===== src/rtl/alu_pkg.sv =====
// Shared constants for the nibble-serial ALU sequencer and the 4-bit ALU slice:
// opcode encoding, sequencer state encoding and the slice width.
package alu_pkg;

    localparam int NIB_W = 4;

    localparam logic [2:0] OP_PASSA = 3'b000;
    localparam logic [2:0] OP_ADD   = 3'b001;
    localparam logic [2:0] OP_SUB   = 3'b010;
    localparam logic [2:0] OP_AND   = 3'b011;
    localparam logic [2:0] OP_OR    = 3'b100;
    localparam logic [2:0] OP_XOR   = 3'b101;
    localparam logic [2:0] OP_NOTA  = 3'b110;
    localparam logic [2:0] OP_RSVD  = 3'b111;

    localparam logic [1:0] ST_IDLE = 2'd0;
    localparam logic [1:0] ST_RUN  = 2'd1;
    localparam logic [1:0] ST_DONE = 2'd2;

    function automatic logic is_arith(input logic [2:0] op);
        return (op == OP_ADD) || (op == OP_SUB);
    endfunction

endpackage


===== src/rtl/alu_4b.sv =====
// Combinational 4-bit ALU slice. Subtract is A + ~B + Cin so that Cout means
// "no borrow"; logic ops and the reserved code drive Cout low.
module alu_4b
    import alu_pkg::*;
(
    input  logic [NIB_W-1:0] a,
    input  logic [NIB_W-1:0] b,
    input  logic [2:0]       s,
    input  logic             cin,
    output logic [NIB_W-1:0] f,
    output logic             cout
);

    logic [NIB_W:0] sum;

    always_comb begin
        sum  = '0;
        f    = '0;
        cout = 1'b0;
        case (s)
            OP_PASSA: f = a;
            OP_ADD: begin
                sum  = {1'b0, a} + {1'b0, b} + {{NIB_W{1'b0}}, cin};
                f    = sum[NIB_W-1:0];
                cout = sum[NIB_W];
            end
            OP_SUB: begin
                sum  = {1'b0, a} + {1'b0, ~b} + {{NIB_W{1'b0}}, cin};
                f    = sum[NIB_W-1:0];
                cout = sum[NIB_W];
            end
            OP_AND:  f = a & b;
            OP_OR:   f = a | b;
            OP_XOR:  f = a ^ b;
            OP_NOTA: f = ~a;
            default: f = '0;
        endcase
    end

endmodule


===== src/rtl/alu_nibble_seq.sv =====
// Nibble-serial sequencer around alu_4b: runs WIDTH-bit ops one nibble per cycle
// with carry chaining. Define ALU_SEQ_ACC_EN to add the result accumulator.
module alu_nibble_seq
    import alu_pkg::*;
#(
    parameter int NIBBLES = 2
) (
    input  logic                   clk,
    input  logic                   rst_n,
    input  logic                   cmd_valid,
    output logic                   cmd_ready,
    input  logic [2:0]             cmd_op,
    input  logic [4*NIBBLES-1:0]   cmd_a,
    input  logic [4*NIBBLES-1:0]   cmd_b,
    input  logic                   cmd_cin,
    input  logic                   cmd_use_acc,
    output logic                   res_valid,
    input  logic                   res_ready,
    output logic [4*NIBBLES-1:0]   res_data,
    output logic                   res_c,
    output logic                   res_z,
    output logic                   res_n,
    output logic                   res_v,
    output logic                   res_err,
    output logic [1:0]             state_dbg
);

    localparam int WIDTH = NIB_W * NIBBLES;
    localparam int CNT_W = (NIBBLES > 1) ? $clog2(NIBBLES) : 1;
    localparam logic [CNT_W-1:0] LAST_CNT = CNT_W'(NIBBLES - 1);

    // Handshake: a transfer happens on a rising edge where valid and ready are
    // both high; a result stays frozen in DONE until res_ready takes it.
    logic [1:0]       state;
    logic [CNT_W-1:0] cnt;
    logic [2:0]       op_q;
    logic [WIDTH-1:0] a_q;
    logic [WIDTH-1:0] b_q;
    logic             cin_q;
    logic             carry_q;

    logic             accept;
    logic             last_nib;
    logic             arith;
    logic             rsvd;
    logic [WIDTH-1:0] a_src;
    logic [WIDTH-1:0] res_next;
    logic [NIB_W-1:0] alu_a;
    logic [NIB_W-1:0] alu_b;
    logic [NIB_W-1:0] alu_f;
    logic             alu_cin;
    logic             alu_cout;
    logic             v_next;

    assign cmd_ready = (state == ST_IDLE) || ((state == ST_DONE) && res_ready);
    assign accept    = cmd_valid && cmd_ready;
    assign res_valid = (state == ST_DONE);
    assign state_dbg = state;
    assign last_nib  = (cnt == LAST_CNT);
    assign arith     = is_arith(op_q);
    assign rsvd      = (op_q == OP_RSVD);
    assign alu_a     = a_q[int'(cnt) * NIB_W +: NIB_W];
    assign alu_b     = b_q[int'(cnt) * NIB_W +: NIB_W];

`ifdef ALU_SEQ_ACC_EN
    logic [WIDTH-1:0] acc_q;

    always_ff @(posedge clk or negedge rst_n) begin
        if (!rst_n) begin
            acc_q <= '0;
        end else if (res_valid && res_ready) begin
            acc_q <= res_data;
        end
    end

    assign a_src = cmd_use_acc ? acc_q : cmd_a;
`else
    logic unused_use_acc;
    assign unused_use_acc = cmd_use_acc;
    assign a_src          = cmd_a;
`endif

    // Only the first nibble sees the command carry; later ones chain Cout.
    always_comb begin
        alu_cin = 1'b0;
        if (cnt == '0) begin
            if (op_q == OP_ADD) begin
                alu_cin = cin_q;
            end else if (op_q == OP_SUB) begin
                alu_cin = 1'b1;
            end
        end else if (arith) begin
            alu_cin = carry_q;
        end
    end

    alu_4b u_alu (
        .a    (alu_a),
        .b    (alu_b),
        .s    (op_q),
        .cin  (alu_cin),
        .f    (alu_f),
        .cout (alu_cout)
    );

    always_comb begin
        res_next = res_data;
        res_next[int'(cnt) * NIB_W +: NIB_W] = rsvd ? '0 : alu_f;
    end

    always_comb begin
        v_next = 1'b0;
        if (op_q == OP_ADD) begin
            v_next = (a_q[WIDTH-1] ^ res_next[WIDTH-1]) & (b_q[WIDTH-1] ^ res_next[WIDTH-1]);
        end else if (op_q == OP_SUB) begin
            v_next = (a_q[WIDTH-1] ^ b_q[WIDTH-1]) & (a_q[WIDTH-1] ^ res_next[WIDTH-1]);
        end
    end

    always_ff @(posedge clk or negedge rst_n) begin
        if (!rst_n) begin
            state    <= ST_IDLE;
            cnt      <= '0;
            op_q     <= OP_PASSA;
            a_q      <= '0;
            b_q      <= '0;
            cin_q    <= 1'b0;
            carry_q  <= 1'b0;
            res_data <= '0;
            res_c    <= 1'b0;
            res_z    <= 1'b0;
            res_n    <= 1'b0;
            res_v    <= 1'b0;
            res_err  <= 1'b0;
        end else if (accept) begin
            op_q  <= cmd_op;
            a_q   <= a_src;
            b_q   <= cmd_b;
            cin_q <= cmd_cin;
            cnt   <= '0;
            state <= ST_RUN;
        end else begin
            case (state)
                ST_RUN: begin
                    res_data <= res_next;
                    carry_q  <= alu_cout;
                    if (last_nib) begin
                        cnt     <= '0;
                        state   <= ST_DONE;
                        res_c   <= arith & alu_cout;
                        res_z   <= ~rsvd & (res_next == '0);
                        res_n   <= res_next[WIDTH-1];
                        res_v   <= v_next;
                        res_err <= rsvd;
                    end else begin
                        cnt <= cnt + 1'b1;
                    end
                end
                ST_DONE: begin
                    if (res_ready) begin
                        state <= ST_IDLE;
                    end
                end
                default: state <= ST_IDLE;
            endcase
        end
    end

endmodule


===== config.mk =====
export PLATFORM = asap7
export DESIGN_NAME = alu_nibble_seq
export DESIGN_NICKNAME = d
export VERILOG_FILES = /design/src/rtl/alu_pkg.sv /design/src/rtl/alu_4b.sv /design/src/rtl/alu_nibble_seq.sv
export SDC_FILE = /design/constraint.sdc
export NUM_CORES = 1
export LEC_CHECK = 0
export BUFFER_PORTS_ARGS = -buffer_cell BUFx2_ASAP7_75t_R
export CAP_MARGIN = 20
export CORE_AREA = 1 1 11.9 12.1
export CORNER = WC
export CTS_BUF_LIST = BUFx4_ASAP7_75t_R BUFx8_ASAP7_75t_R
export DETAILED_ROUTE_END_ITERATION = 10
export DIE_AREA = 0 0 12.9 13.1
export SYNTH_ARGS = -nofsm -noshare
export SYNTH_HDL_FRONTEND = slang
export SYNTH_SLANG_ARGS = --single-unit
export TNS_END_PERCENT = 100

===== constraint.sdc =====
# times in ps, capacitances in fF
create_clock -name clk -period 750 [get_ports clk]
set_input_delay 150 -clock clk [delete_from_list [all_inputs] [get_ports clk]]
set_output_delay 150 -clock clk [all_outputs]
set_load 2 [all_outputs]

==> metrics, run 1 <==
fin. max-slew vios=0; DRC viols=0; IO Port Bufs=40; core area=117 um^2; Mapped Cells=257; Final Cell Area=42.0 um^2; Yosys reg bits=37; Post-DP HPWL=525 um; final hold violation count=0; post-synthesis adder-cell area fraction=0.0505; Iter 0 DRT Violations=40; Hold Path Stages=1; Vias=between 2,000 and 2,500; clk_skew=5.57 ps; Antenna Cells=0; final period utilization=0.962; Final Critical Period=721 ps; Root Driver=BUFx4; Worst R2R Path Depth=12; CP peak stage delay=116 ps; wire per inst=1.58 um; crit path cell chain=BUFx3 > NAND2x1 > OA21x2 > FAx1 > MAJx2 > MAJx2 > FAx1 > AOI22x1 > OA211x2 > AND3x1 > AND3x1 > AO31x2; CP Class=register to register; Site Rows=40; post-synthesis sequential area ratio=0.405; critical path peak fanout=10; first-pass GRT wire length=1100 um; Routed WL=663 um; CP Capture Type=register; mean post-synth cell area=0.135 um^2; Die H=13.1 um; Ports=42; XOR/XNOR share of the synthesized area=0.0231; slowest stage cell on the critical path=DFFASRHQNx1; CP Data Required Time=803 ps; main combinational cell family by area after synthesis=compound AO/OA/AOI/OAI gates; RSZ-0062 raised after global routing=false; placed cell area=~41 um^2; post-synthesis simple-gate area fraction=0.204; Slew headroom=0.219; DRT Pass-1 Iters=3; clock latency on the worst-skew pair=81 ps; Post-CTS Hold Fix Bufs=0; Via density=~5.8; TritonCTS clock tree=built; Final nets=369; Num Clock Sinks=37; Min-Delay Endpoint=res_n; crit path launch type=register; die area=169 um^2; largest net degree at the start of global routing=38; Final ANT Viol Nets=0; cts bufs inserted=5; Max Clock Freq=approximately 1.4 GHz; crit path DAT=774 ps; vias in the first global route=2,303; HP Class=register to register; Hold Crit Start=res_n; GRT Overall Usage=0.0505; Initial Util=0.296; FF-to-FF Start=cnt; layout cell share with drive strength beyond 1=0.339; R2R Path End=res_z; complex-gate fraction of the synthesized area=0.229; Worst-Margin Slew=about 250 ps; clk slew on worst S/H paths=35 ps; Reg2Reg Setup Slack=29 ps; gr ovfl total=0; synthesized area=34.7 um^2; Max clock buf depth=2; Distinct cells, synth=31; gpl congestion=0.550; Die Wd=12.9 um; Syn-to-layout area delta=21.1%; status=finished clean; TNS Setup=0 ps; max cap viols=0; Yosys Warn Count=1; H-tree level count=2; Final Setup Violations=0
==> critical path, delay by kind of cell, from the launching register on <==
| kind | cells | cell delay [ps] |
|---|---|---|
| AOI/OAI and AO/OA | 4 | 174 |
| adders and majority gates | 4 | 213 |
| buffers and inverters | 1 | 55 |
| DFF | 1 | 116 |
| and+or+nand+nor | 3 | 132 |
==> sequential cells by signal, summed over array words and instances, names as in the netlist <==
register,cells
a_q,8
b_q,8
res_data,8
op_q,3
state_dbg,2
carry_q,1
cin_q,1
cnt,1
res_c,1
res_err,1
res_n,1
res_v,1
res_z,1
==> how the worst max path moves through the flow <==
stage | startpoint | to | slack [ps] | cells past startpoint
floorplan | op_q[1] | res_v | 0.5 | 15
global placement | cnt | res_z | 12 | 12
detailed placement | cnt | res_z | -1 | 12
CTS | cnt | res_z | 9 | 12
global route | cnt | res_z | 4 | 12
finish | cnt | res_z | 29 | 12
==> synth_stat cells <==
master,number,area share
NOR3x1,1,0.0046
BUFx6f,3,0.013
AND2x4,2,0.0084
MAJx2,4,0.015
NOR2x1,17,0.043
AOI22x1,1,0.0042
AND2x2,13,0.033
AND4x1,2,0.0059
OAI21x1,2,0.0067
XNOR2x2,4,0.019
AO21x1,38,0.096
XOR2x2,1,0.0046
OR2x2,3,0.0076
BUFx2,15,0.032
AOI21x1,7,0.024
AND3x1,16,0.040
OA21x2,12,0.035
DFFASRHQNx1,37,0.40
OR5x1,1,0.0034
FAx1,6,0.035
AO31x2,1,0.0067
INVx1,30,0.038
BUFx3,2,0.0050
AO22x1,1,0.0038
AO32x1,1,0.0034
OR3x1,4,0.010
OA211x2,7,0.024
AOI211x1,1,0.0050
TIEHIx1,1,0.0013
AO221x1,5,0.021
NAND2x1,19,0.048
==> per-stage QoR <==
step	hold slack, ps	utilization	setup WS (ps)	instances
after floorplan	81.7	-	0.510	293
after detailed placement	87.9	0.348	-1.50	407
after CTS	87.5	0.357	8.97	417
after global routing	89.3	0.358	4.41	419
after global placement	86.6	0.348	11.8	407
final	86.4	0.358	28.8	419
==> logic make-up after synthesis <==
kind of cell             after synthesis
other                                  1
XOR/XNOR                               5
buffers and inverters                 50
AND/OR/NAND/NOR                       78
flip-flops                            37
adder cells (fa/ha/maj)               10
AO/OA/AOI/OAI                         76
==> timing repair <==
item                                    CTS  global route
endpoints found under the setup margin    1             2
pin swaps                                 0             2
setup buffers                             2             2
resized for setup                         0             1
cloned                                    0             0
==> cell usage in the layout (no fill, tap or decap) <==
cell type,instances
AOI21x1,7
TIEHIx1,37
BUFx3,1
OR2x2,3
NOR2x1,17
DFFASRHQNx1,37
AOI211x1,1
NOR3x1,1
INVx1,29
AND4x1,2
OR3x1,4
OR5x1,1
XOR2x2,1
NAND2x1,19
OAI21x1,2
AO31x2,1
OA211x2,7
XNOR2x2,4
MAJx2,4
OA21x2,12
AO32x1,1
BUFx4,5
AO22x1,1
AO221x1,5
FAx1,6
BUFx8,1
AO21x1,38
AND2x4,2
AND3x2,1
AOI22x1,1
AND3x1,15
INVx5,1
BUFx2,57
INVx2,2
AND2x2,13
==> routing by layer <==
layer,vias up,routed length [um],track usage,part of all wire
M4,19,55,0.0192,0.083
M5,0,18,0.0142,0.027
M3,122,310,0.0961,0.47
M2,1340,279,0.119,0.42
M1,962,-,-,-
M7,-,0,0,0
M6,0,0,0,0
==> final cells by class <==
type | instances | area [um^2]
tie | 37 | 1.62
multi-input combinational | 169 | 17.6
inverter | 30 | 1.33
clock buffer | 6 | 0.685
fill | 581 | 75.2
sequential | 37 | 14.0
timing repair buffer | 58 | 4.24
clock inverter | 2 | 0.160
tap | 80 | 2.33
Power of run 1 is not shown: default switching activity piles up to over one toggle a cycle in this logic, so the estimate is an artifact.
==> inputs of run 2 (changes only) <==
Settings changed: CORE_AREA 1 1 11.9 12.1 to 1 1 12.9 13.1, DIE_AREA 0 0 12.9 13.1 to 0 0 13.9 14.1.
Clock period 750 ps to 730 ps, I/O delays scaled along.
==> run 2 against run 1 <==
Effect of this change: flip-flop and latch count unchanged; first-iteration DRC count grew 150%; wire length up 1.2%; clock skew shrank 0.87 ps; register-to-register slack worse by 4 ps; cell count up 2.4%; global-route usage is 0.72 points lower; fmax is 2.3% higher; critical path depth is the same; via count down 1.2%; largest cell class unchanged.
==> metrics, run 2 (synthesized netlist as in run 1, its figures left out) <==
most frequent cells in the layout=BUFx2 (59), AO21x1 (38), DFFASRHQNx1 (37), TIEHIx1 (37), INVx1 (26) (was BUFx2 (57), AO21x1 (38), DFFASRHQNx1 (37), TIEHIx1 (37), INVx1 (29)); clock latency on the worst-skew pair=79 ps (was 81 ps); Die H=14.1 um (was 13.1 um); filler instances=671 (was 581); DRT Pass-1 Iters=4 (was 3); H-tree level count=2 (unchanged); gr ovfl total=0 (unchanged); max cap viols=0 (unchanged); Root Driver=BUFx4 (unchanged); Final Critical Period=705 ps (was 721 ps); Final ANT Viol Nets=0 (unchanged); Worst-Margin Slew=248 ps (was 250 ps); commonest non-fill, non-tap cell in the layout=BUFx2 (unchanged); Worst R2R Path Depth=12 (unchanged); Syn-to-layout area delta=22.9% (was 21.1%); Ports=42 (unchanged); Via density=5.63 (was 5.83); GRT Overall Usage=0.0433 (was 0.0505); largest net degree at the start of global routing=38 (unchanged); crit path DAT=757 ps (was 774 ps); Site Rows=44 (was 40); HP Class=register to register (unchanged); RSZ-0062 raised after global routing=false (unchanged); M4 wire length=50 um (was 55 um); GR Layer Usage M2=0.103 (was 0.119); status=finished clean (unchanged); critical path peak fanout=10 (unchanged); Initial Util=0.247 (was 0.296); Slew headroom=0.225 (was 0.219); Vias=2,414 (was 2,443); worst setup path start=cnt (unchanged); CP Class=register to register (unchanged); final hold violation count=0 (unchanged); clk_skew=4.70 ps (was 5.57 ps); crit path launch type=register (unchanged); DRC viols=0 (unchanged); vias in the first global route=2,302 (was 2,303); Antenna Cells=0 (unchanged); die area=196 um^2 (was 169 um^2); Max Clock Freq=1.42 GHz (was 1.39 GHz); CP Data Required Time=782 ps (was 803 ps); wire per inst=1.56 um (was 1.58 um); layout cell share with drive strength beyond 1=0.355 (was 0.339); FF-to-FF Start=cnt (unchanged); M3 WL=317 um (was 310 um); Post-DP HPWL=529 um (was 525 um); Die Wd=13.9 um (was 12.9 um); R2R Path End=res_z (unchanged); Iter 0 DRT Violations=98 (was 40); TritonCTS clock tree=built (unchanged); Num Clock Sinks=37 (unchanged); biggest regs=a_q (8), b_q (8), res_data (8) (unchanged); grt M3 use=0.0837 (was 0.0961); Reg2Reg Setup Slack=25 ps (was 29 ps); placed instance count=414 (was 407); Max clock buf depth=2 (unchanged); fin. max-slew vios=0 (unchanged); WHS=84.6 ps (was 86.4 ps); grt peak-use layer=M2 (unchanged); gpl congestion=0.558 (was 0.550); IO Port Bufs=40 (unchanged); TNS Setup=0 ps (unchanged); first-pass GRT wire length=1090 um (was 1100 um); Final Non-Filler Cells=429 (was 419); Final Setup Violations=0 (unchanged); GR Util M4=0.0154 (was 0.0192); total routed wire length on the M2 layer=286 um (was 279 um); clk slew on worst S/H paths=34 ps (was 35 ps); Final nets=371 (was 369); CP Capture Type=register (unchanged); cts bufs inserted=5 (unchanged); critical path endpoint=res_z (unchanged); final period utilization=0.966 (was 0.962); core area=140 um^2 (was 117 um^2); Routed WL=671 um (was 663 um)
run 2: cell count changes in the layout (fill, tap and decap cells not counted), sizes merged:
cell  change
BUF       +3
INV       -1
run 2: how the worst min path moves through the flow:
| stage | from | endpoint | slack, ps | cells past startpoint |
|---|---|---|---|---|
| after floorplan | res_n | res_n | 82 | 1 |
| after global placement | res_n | res_n | 85 | 1 |
| after detailed placement | res_n | res_n | 86 | 1 |
| after CTS | res_n | res_n | 85 | 1 |
| after global routing | cmd_b[4] | b_q[4] | 87 | 2 |
| final | res_n | res_n | 85 | 1 |
run 2: critical path, cell delays in order (launching register included):
cell and delay [ps]:
DFFASRHQNx1 102, BUFx6f 42, BUFx2 41, OA21x2 59
FAx1 61, MAJx2 54, MAJx2 37, FAx1 75
AOI22x1 30, OA211x2 53, AND3x1 46, AND3x1 43
AO31x2 32
run 2: final cells by class:
type                    instances  area [um^2]  share of cell area
repair buffers                 60         4.45               0.104
flip-flops and latches         37         14.0               0.329
clock buffers                   7        0.787              0.0185
well taps                      88         2.57              0.0602
inverters                      30         1.39              0.0325
clock inverters                 1       0.0729             0.00171
multi-input cells             169         17.7               0.415
tie cells                      37         1.62              0.0380
run 2: what timing repair did:
item | CTS | global route
resized for setup | 0 | 0
endpoints found under the setup margin | 0 | 2
setup buffers | 0 | 7
hold buffers | 0 | 0
run 2: through the flow:
stage,utilization,worst slack [ps],cell area [um^2]
detailed placement,0.293,23.5,41.2
global placement,0.293,25.2,41.2
CTS,0.300,19.3,42.1
floorplan,-,0.138,36.5
global route,0.303,1.10,42.6
finish,0.303,25.0,42.6
run 2: metal layers:
| layer | up-vias | share of wire |
|---|---|---|
| M3 | 103 | 0.47 |
| M1 | 966 | - |
| M5 | 0 | 0.024 |
| M2 | 1322 | 0.43 |
| M4 | 23 | 0.075 |
| M6 | 0 | 0 |
| M7 | - | 0 |
Power of run 2 is left out for the same reason.
==> inputs of run 3 (changes only) <==
Settings changed: PLACE_DENSITY set to 0.42.
==> run 3 against run 2 <==
Effect of this change: wire length is 7.2% higher; final area is essentially flat; register-to-register slack worse by 5 ps; cell count fell by 0.23%; via count is 0.95% higher; utilization barely moved; critical endpoint is now res_v.
==> metrics, run 3 (synthesized netlist as in run 1, its figures left out) <==
Final Setup Violations=0 (unchanged); HP Class=register to register (unchanged); Die H=14.1 um (unchanged); cts bufs inserted=5 (unchanged); gr ovfl total=0 (unchanged); Antenna Cells=0 (unchanged); biggest regs=a_q (8), b_q (8), res_data (8) (unchanged); post_cts resized=0 (unchanged); crit path cell chain=INVx2 > AND3x2 > AO21x1 > OA21x2 > FAx1 > MAJx2 > MAJx2 > FAx1 > AOI22x1 > OA211x2 > AO21x1 > AO221x1 > OA211x2 (was BUFx6f > BUFx2 > OA21x2 > FAx1 > MAJx2 > MAJx2 > FAx1 > AOI22x1 > OA211x2 > AND3x1 > AND3x1 > AO31x2); vias in the first global route=2,357 (was 2,302); die area=196 um^2 (unchanged); RSZ-0062 raised after global routing=false (unchanged); Max Clock Freq=1.41 GHz (was 1.42 GHz); Iter 0 DRT Violations=41 (was 98); Root Driver=BUFx4 (unchanged); Die Wd=13.9 um (unchanged); Initial Util=0.247 (unchanged); slowest stage cell on the critical path=DFFASRHQNx1 (unchanged); CP Capture Type=register (unchanged); layout cell share with drive strength beyond 1=0.353 (was 0.355); Final nets=370 (was 371); clk slew on worst S/H paths=33 ps (was 34 ps); Site Rows=44 (unchanged); DRT Pass-1 Iters=2 (was 4); final hold violation count=0 (unchanged); commonest non-fill, non-tap cell in the layout=BUFx2 (unchanged); crit path launch type=register (unchanged); H-tree level count=2 (unchanged); first-pass GRT wire length=1160 um (was 1090 um); Worst-Margin Slew=251 ps (was 248 ps); TNS Setup=0 ps (unchanged); M4 wire length=44 um (was 50 um); Slew headroom=0.215 (was 0.225); CP Data Required Time=805 ps (was 782 ps); TritonCTS clock tree=built (unchanged); M3 WL=333 um (was 317 um); DRC viols=0 (unchanged); total routed wire length on the M2 layer=319 um (was 286 um); IO Port Bufs=40 (unchanged); status=finished clean (unchanged); crit path DAT=785 ps (was 757 ps); Final Critical Period=710 ps (was 705 ps); Post-CTS Hold Fix Bufs=0 (unchanged); Num Clock Sinks=37 (unchanged); wire per inst=1.68 um (was 1.56 um); Final ANT Viol Nets=0 (unchanged); largest net degree at the start of global routing=38 (unchanged); Via density=5.69 (was 5.63); most frequent cells in the layout=BUFx2 (56), AO21x1 (38), DFFASRHQNx1 (37), TIEHIx1 (37), INVx1 (26) (was BUFx2 (59), AO21x1 (38), DFFASRHQNx1 (37), TIEHIx1 (37), INVx1 (26)); Vias=2,437 (was 2,414); gpl congestion=0.534 (was 0.558); Syn-to-layout area delta=23.0% (was 22.9%); CP Class=register to register (unchanged); Post-DP HPWL=561 um (was 529 um); critical path peak fanout=4 (was 10); CP peak stage delay=113 ps (was 102 ps); Routed WL=719 um (was 671 um); clk_skew=5.39 ps (was 4.70 ps); fin. max-slew vios=0 (unchanged); core area=140 um^2 (unchanged); GRT Overall Usage=0.0471 (was 0.0433); Max clock buf depth=2 (unchanged); final period utilization=0.973 (was 0.966); Ports=42 (unchanged); max cap viols=0 (unchanged); clock latency on the worst-skew pair=82 ps (was 79 ps)
-- run 3: changes by cell type in the layout (fill, tap and decap cells not counted) --
cell	change
BUFx2	-3
BUFx3	+2
BUFx4	-1
BUFx8	+1
INVx2	+1
INVx3	-1
-- run 3: stage by stage --
step	area, um^2	hold slack, ps	setup slack [ps]	instances	util
floorplan	36.5	81.7	0.138	293	-
global placement	41.6	84.6	21.0	419	0.296
detailed placement	41.6	85.3	12.7	419	0.296
CTS	42.5	85.0	7.62	427	0.303
global route	42.6	85.0	1.98	428	0.303
finish	42.6	83.6	19.9	428	0.303
-- run 3: final cells by class --
class	instances	area [um^2]
Inverter	30	1.39
Timing Repair Buffer	59	4.40
Fill cell	705	97.9
Clock inverter	1	0.0583
Sequential cell	37	14.0
Clock buffer	7	0.860
Multi-Input combinational cell	169	17.7
Tie cell	37	1.62
Tap cell	88	2.57
-- run 3: path summary, 6_finish.rpt --
check | from | end | slack (ps) | cells past startpoint
worst max-delay path | op_q[0] | res_v | 20 | 13
worst min-delay path | res_n | res_n | 84 | 1
worst max register to register | op_q[0] | res_v | 20 | 13
worst min register to register | res_n | res_n | 84 | 1
max in group asynchronous | rst_n | b_q[3] | 566 | 1
min in group asynchronous | rst_n | res_data[6] | 113 | 1
-- run 3: what timing repair did --
action | in CTS | in global routing
setup endpoints to repair | 0 | 2
setup buffers | 0 | 1
endpoints found under the hold margin | 0 | 0
-- run 3: routing by layer --
metal  vias up  global-route usage  part of all wire
M1         965                   -                 -
M7           -                   0                 0
M5           0              0.0126             0.029
M2        1375               0.108              0.44
M6           0                   0                 0
M4          22              0.0186             0.061
M3          75              0.0911              0.46
-- run 3: critical path: cells and delay by family, from the launching register on --
kind / cells / cell delay, ps
buf+inv: 1 / 21
flops: 1 / 113
simple gates: 1 / 46
compound gates: 7 / 302
fa+ha+maj: 4 / 221
Power of run 3 is left out for the same reason.
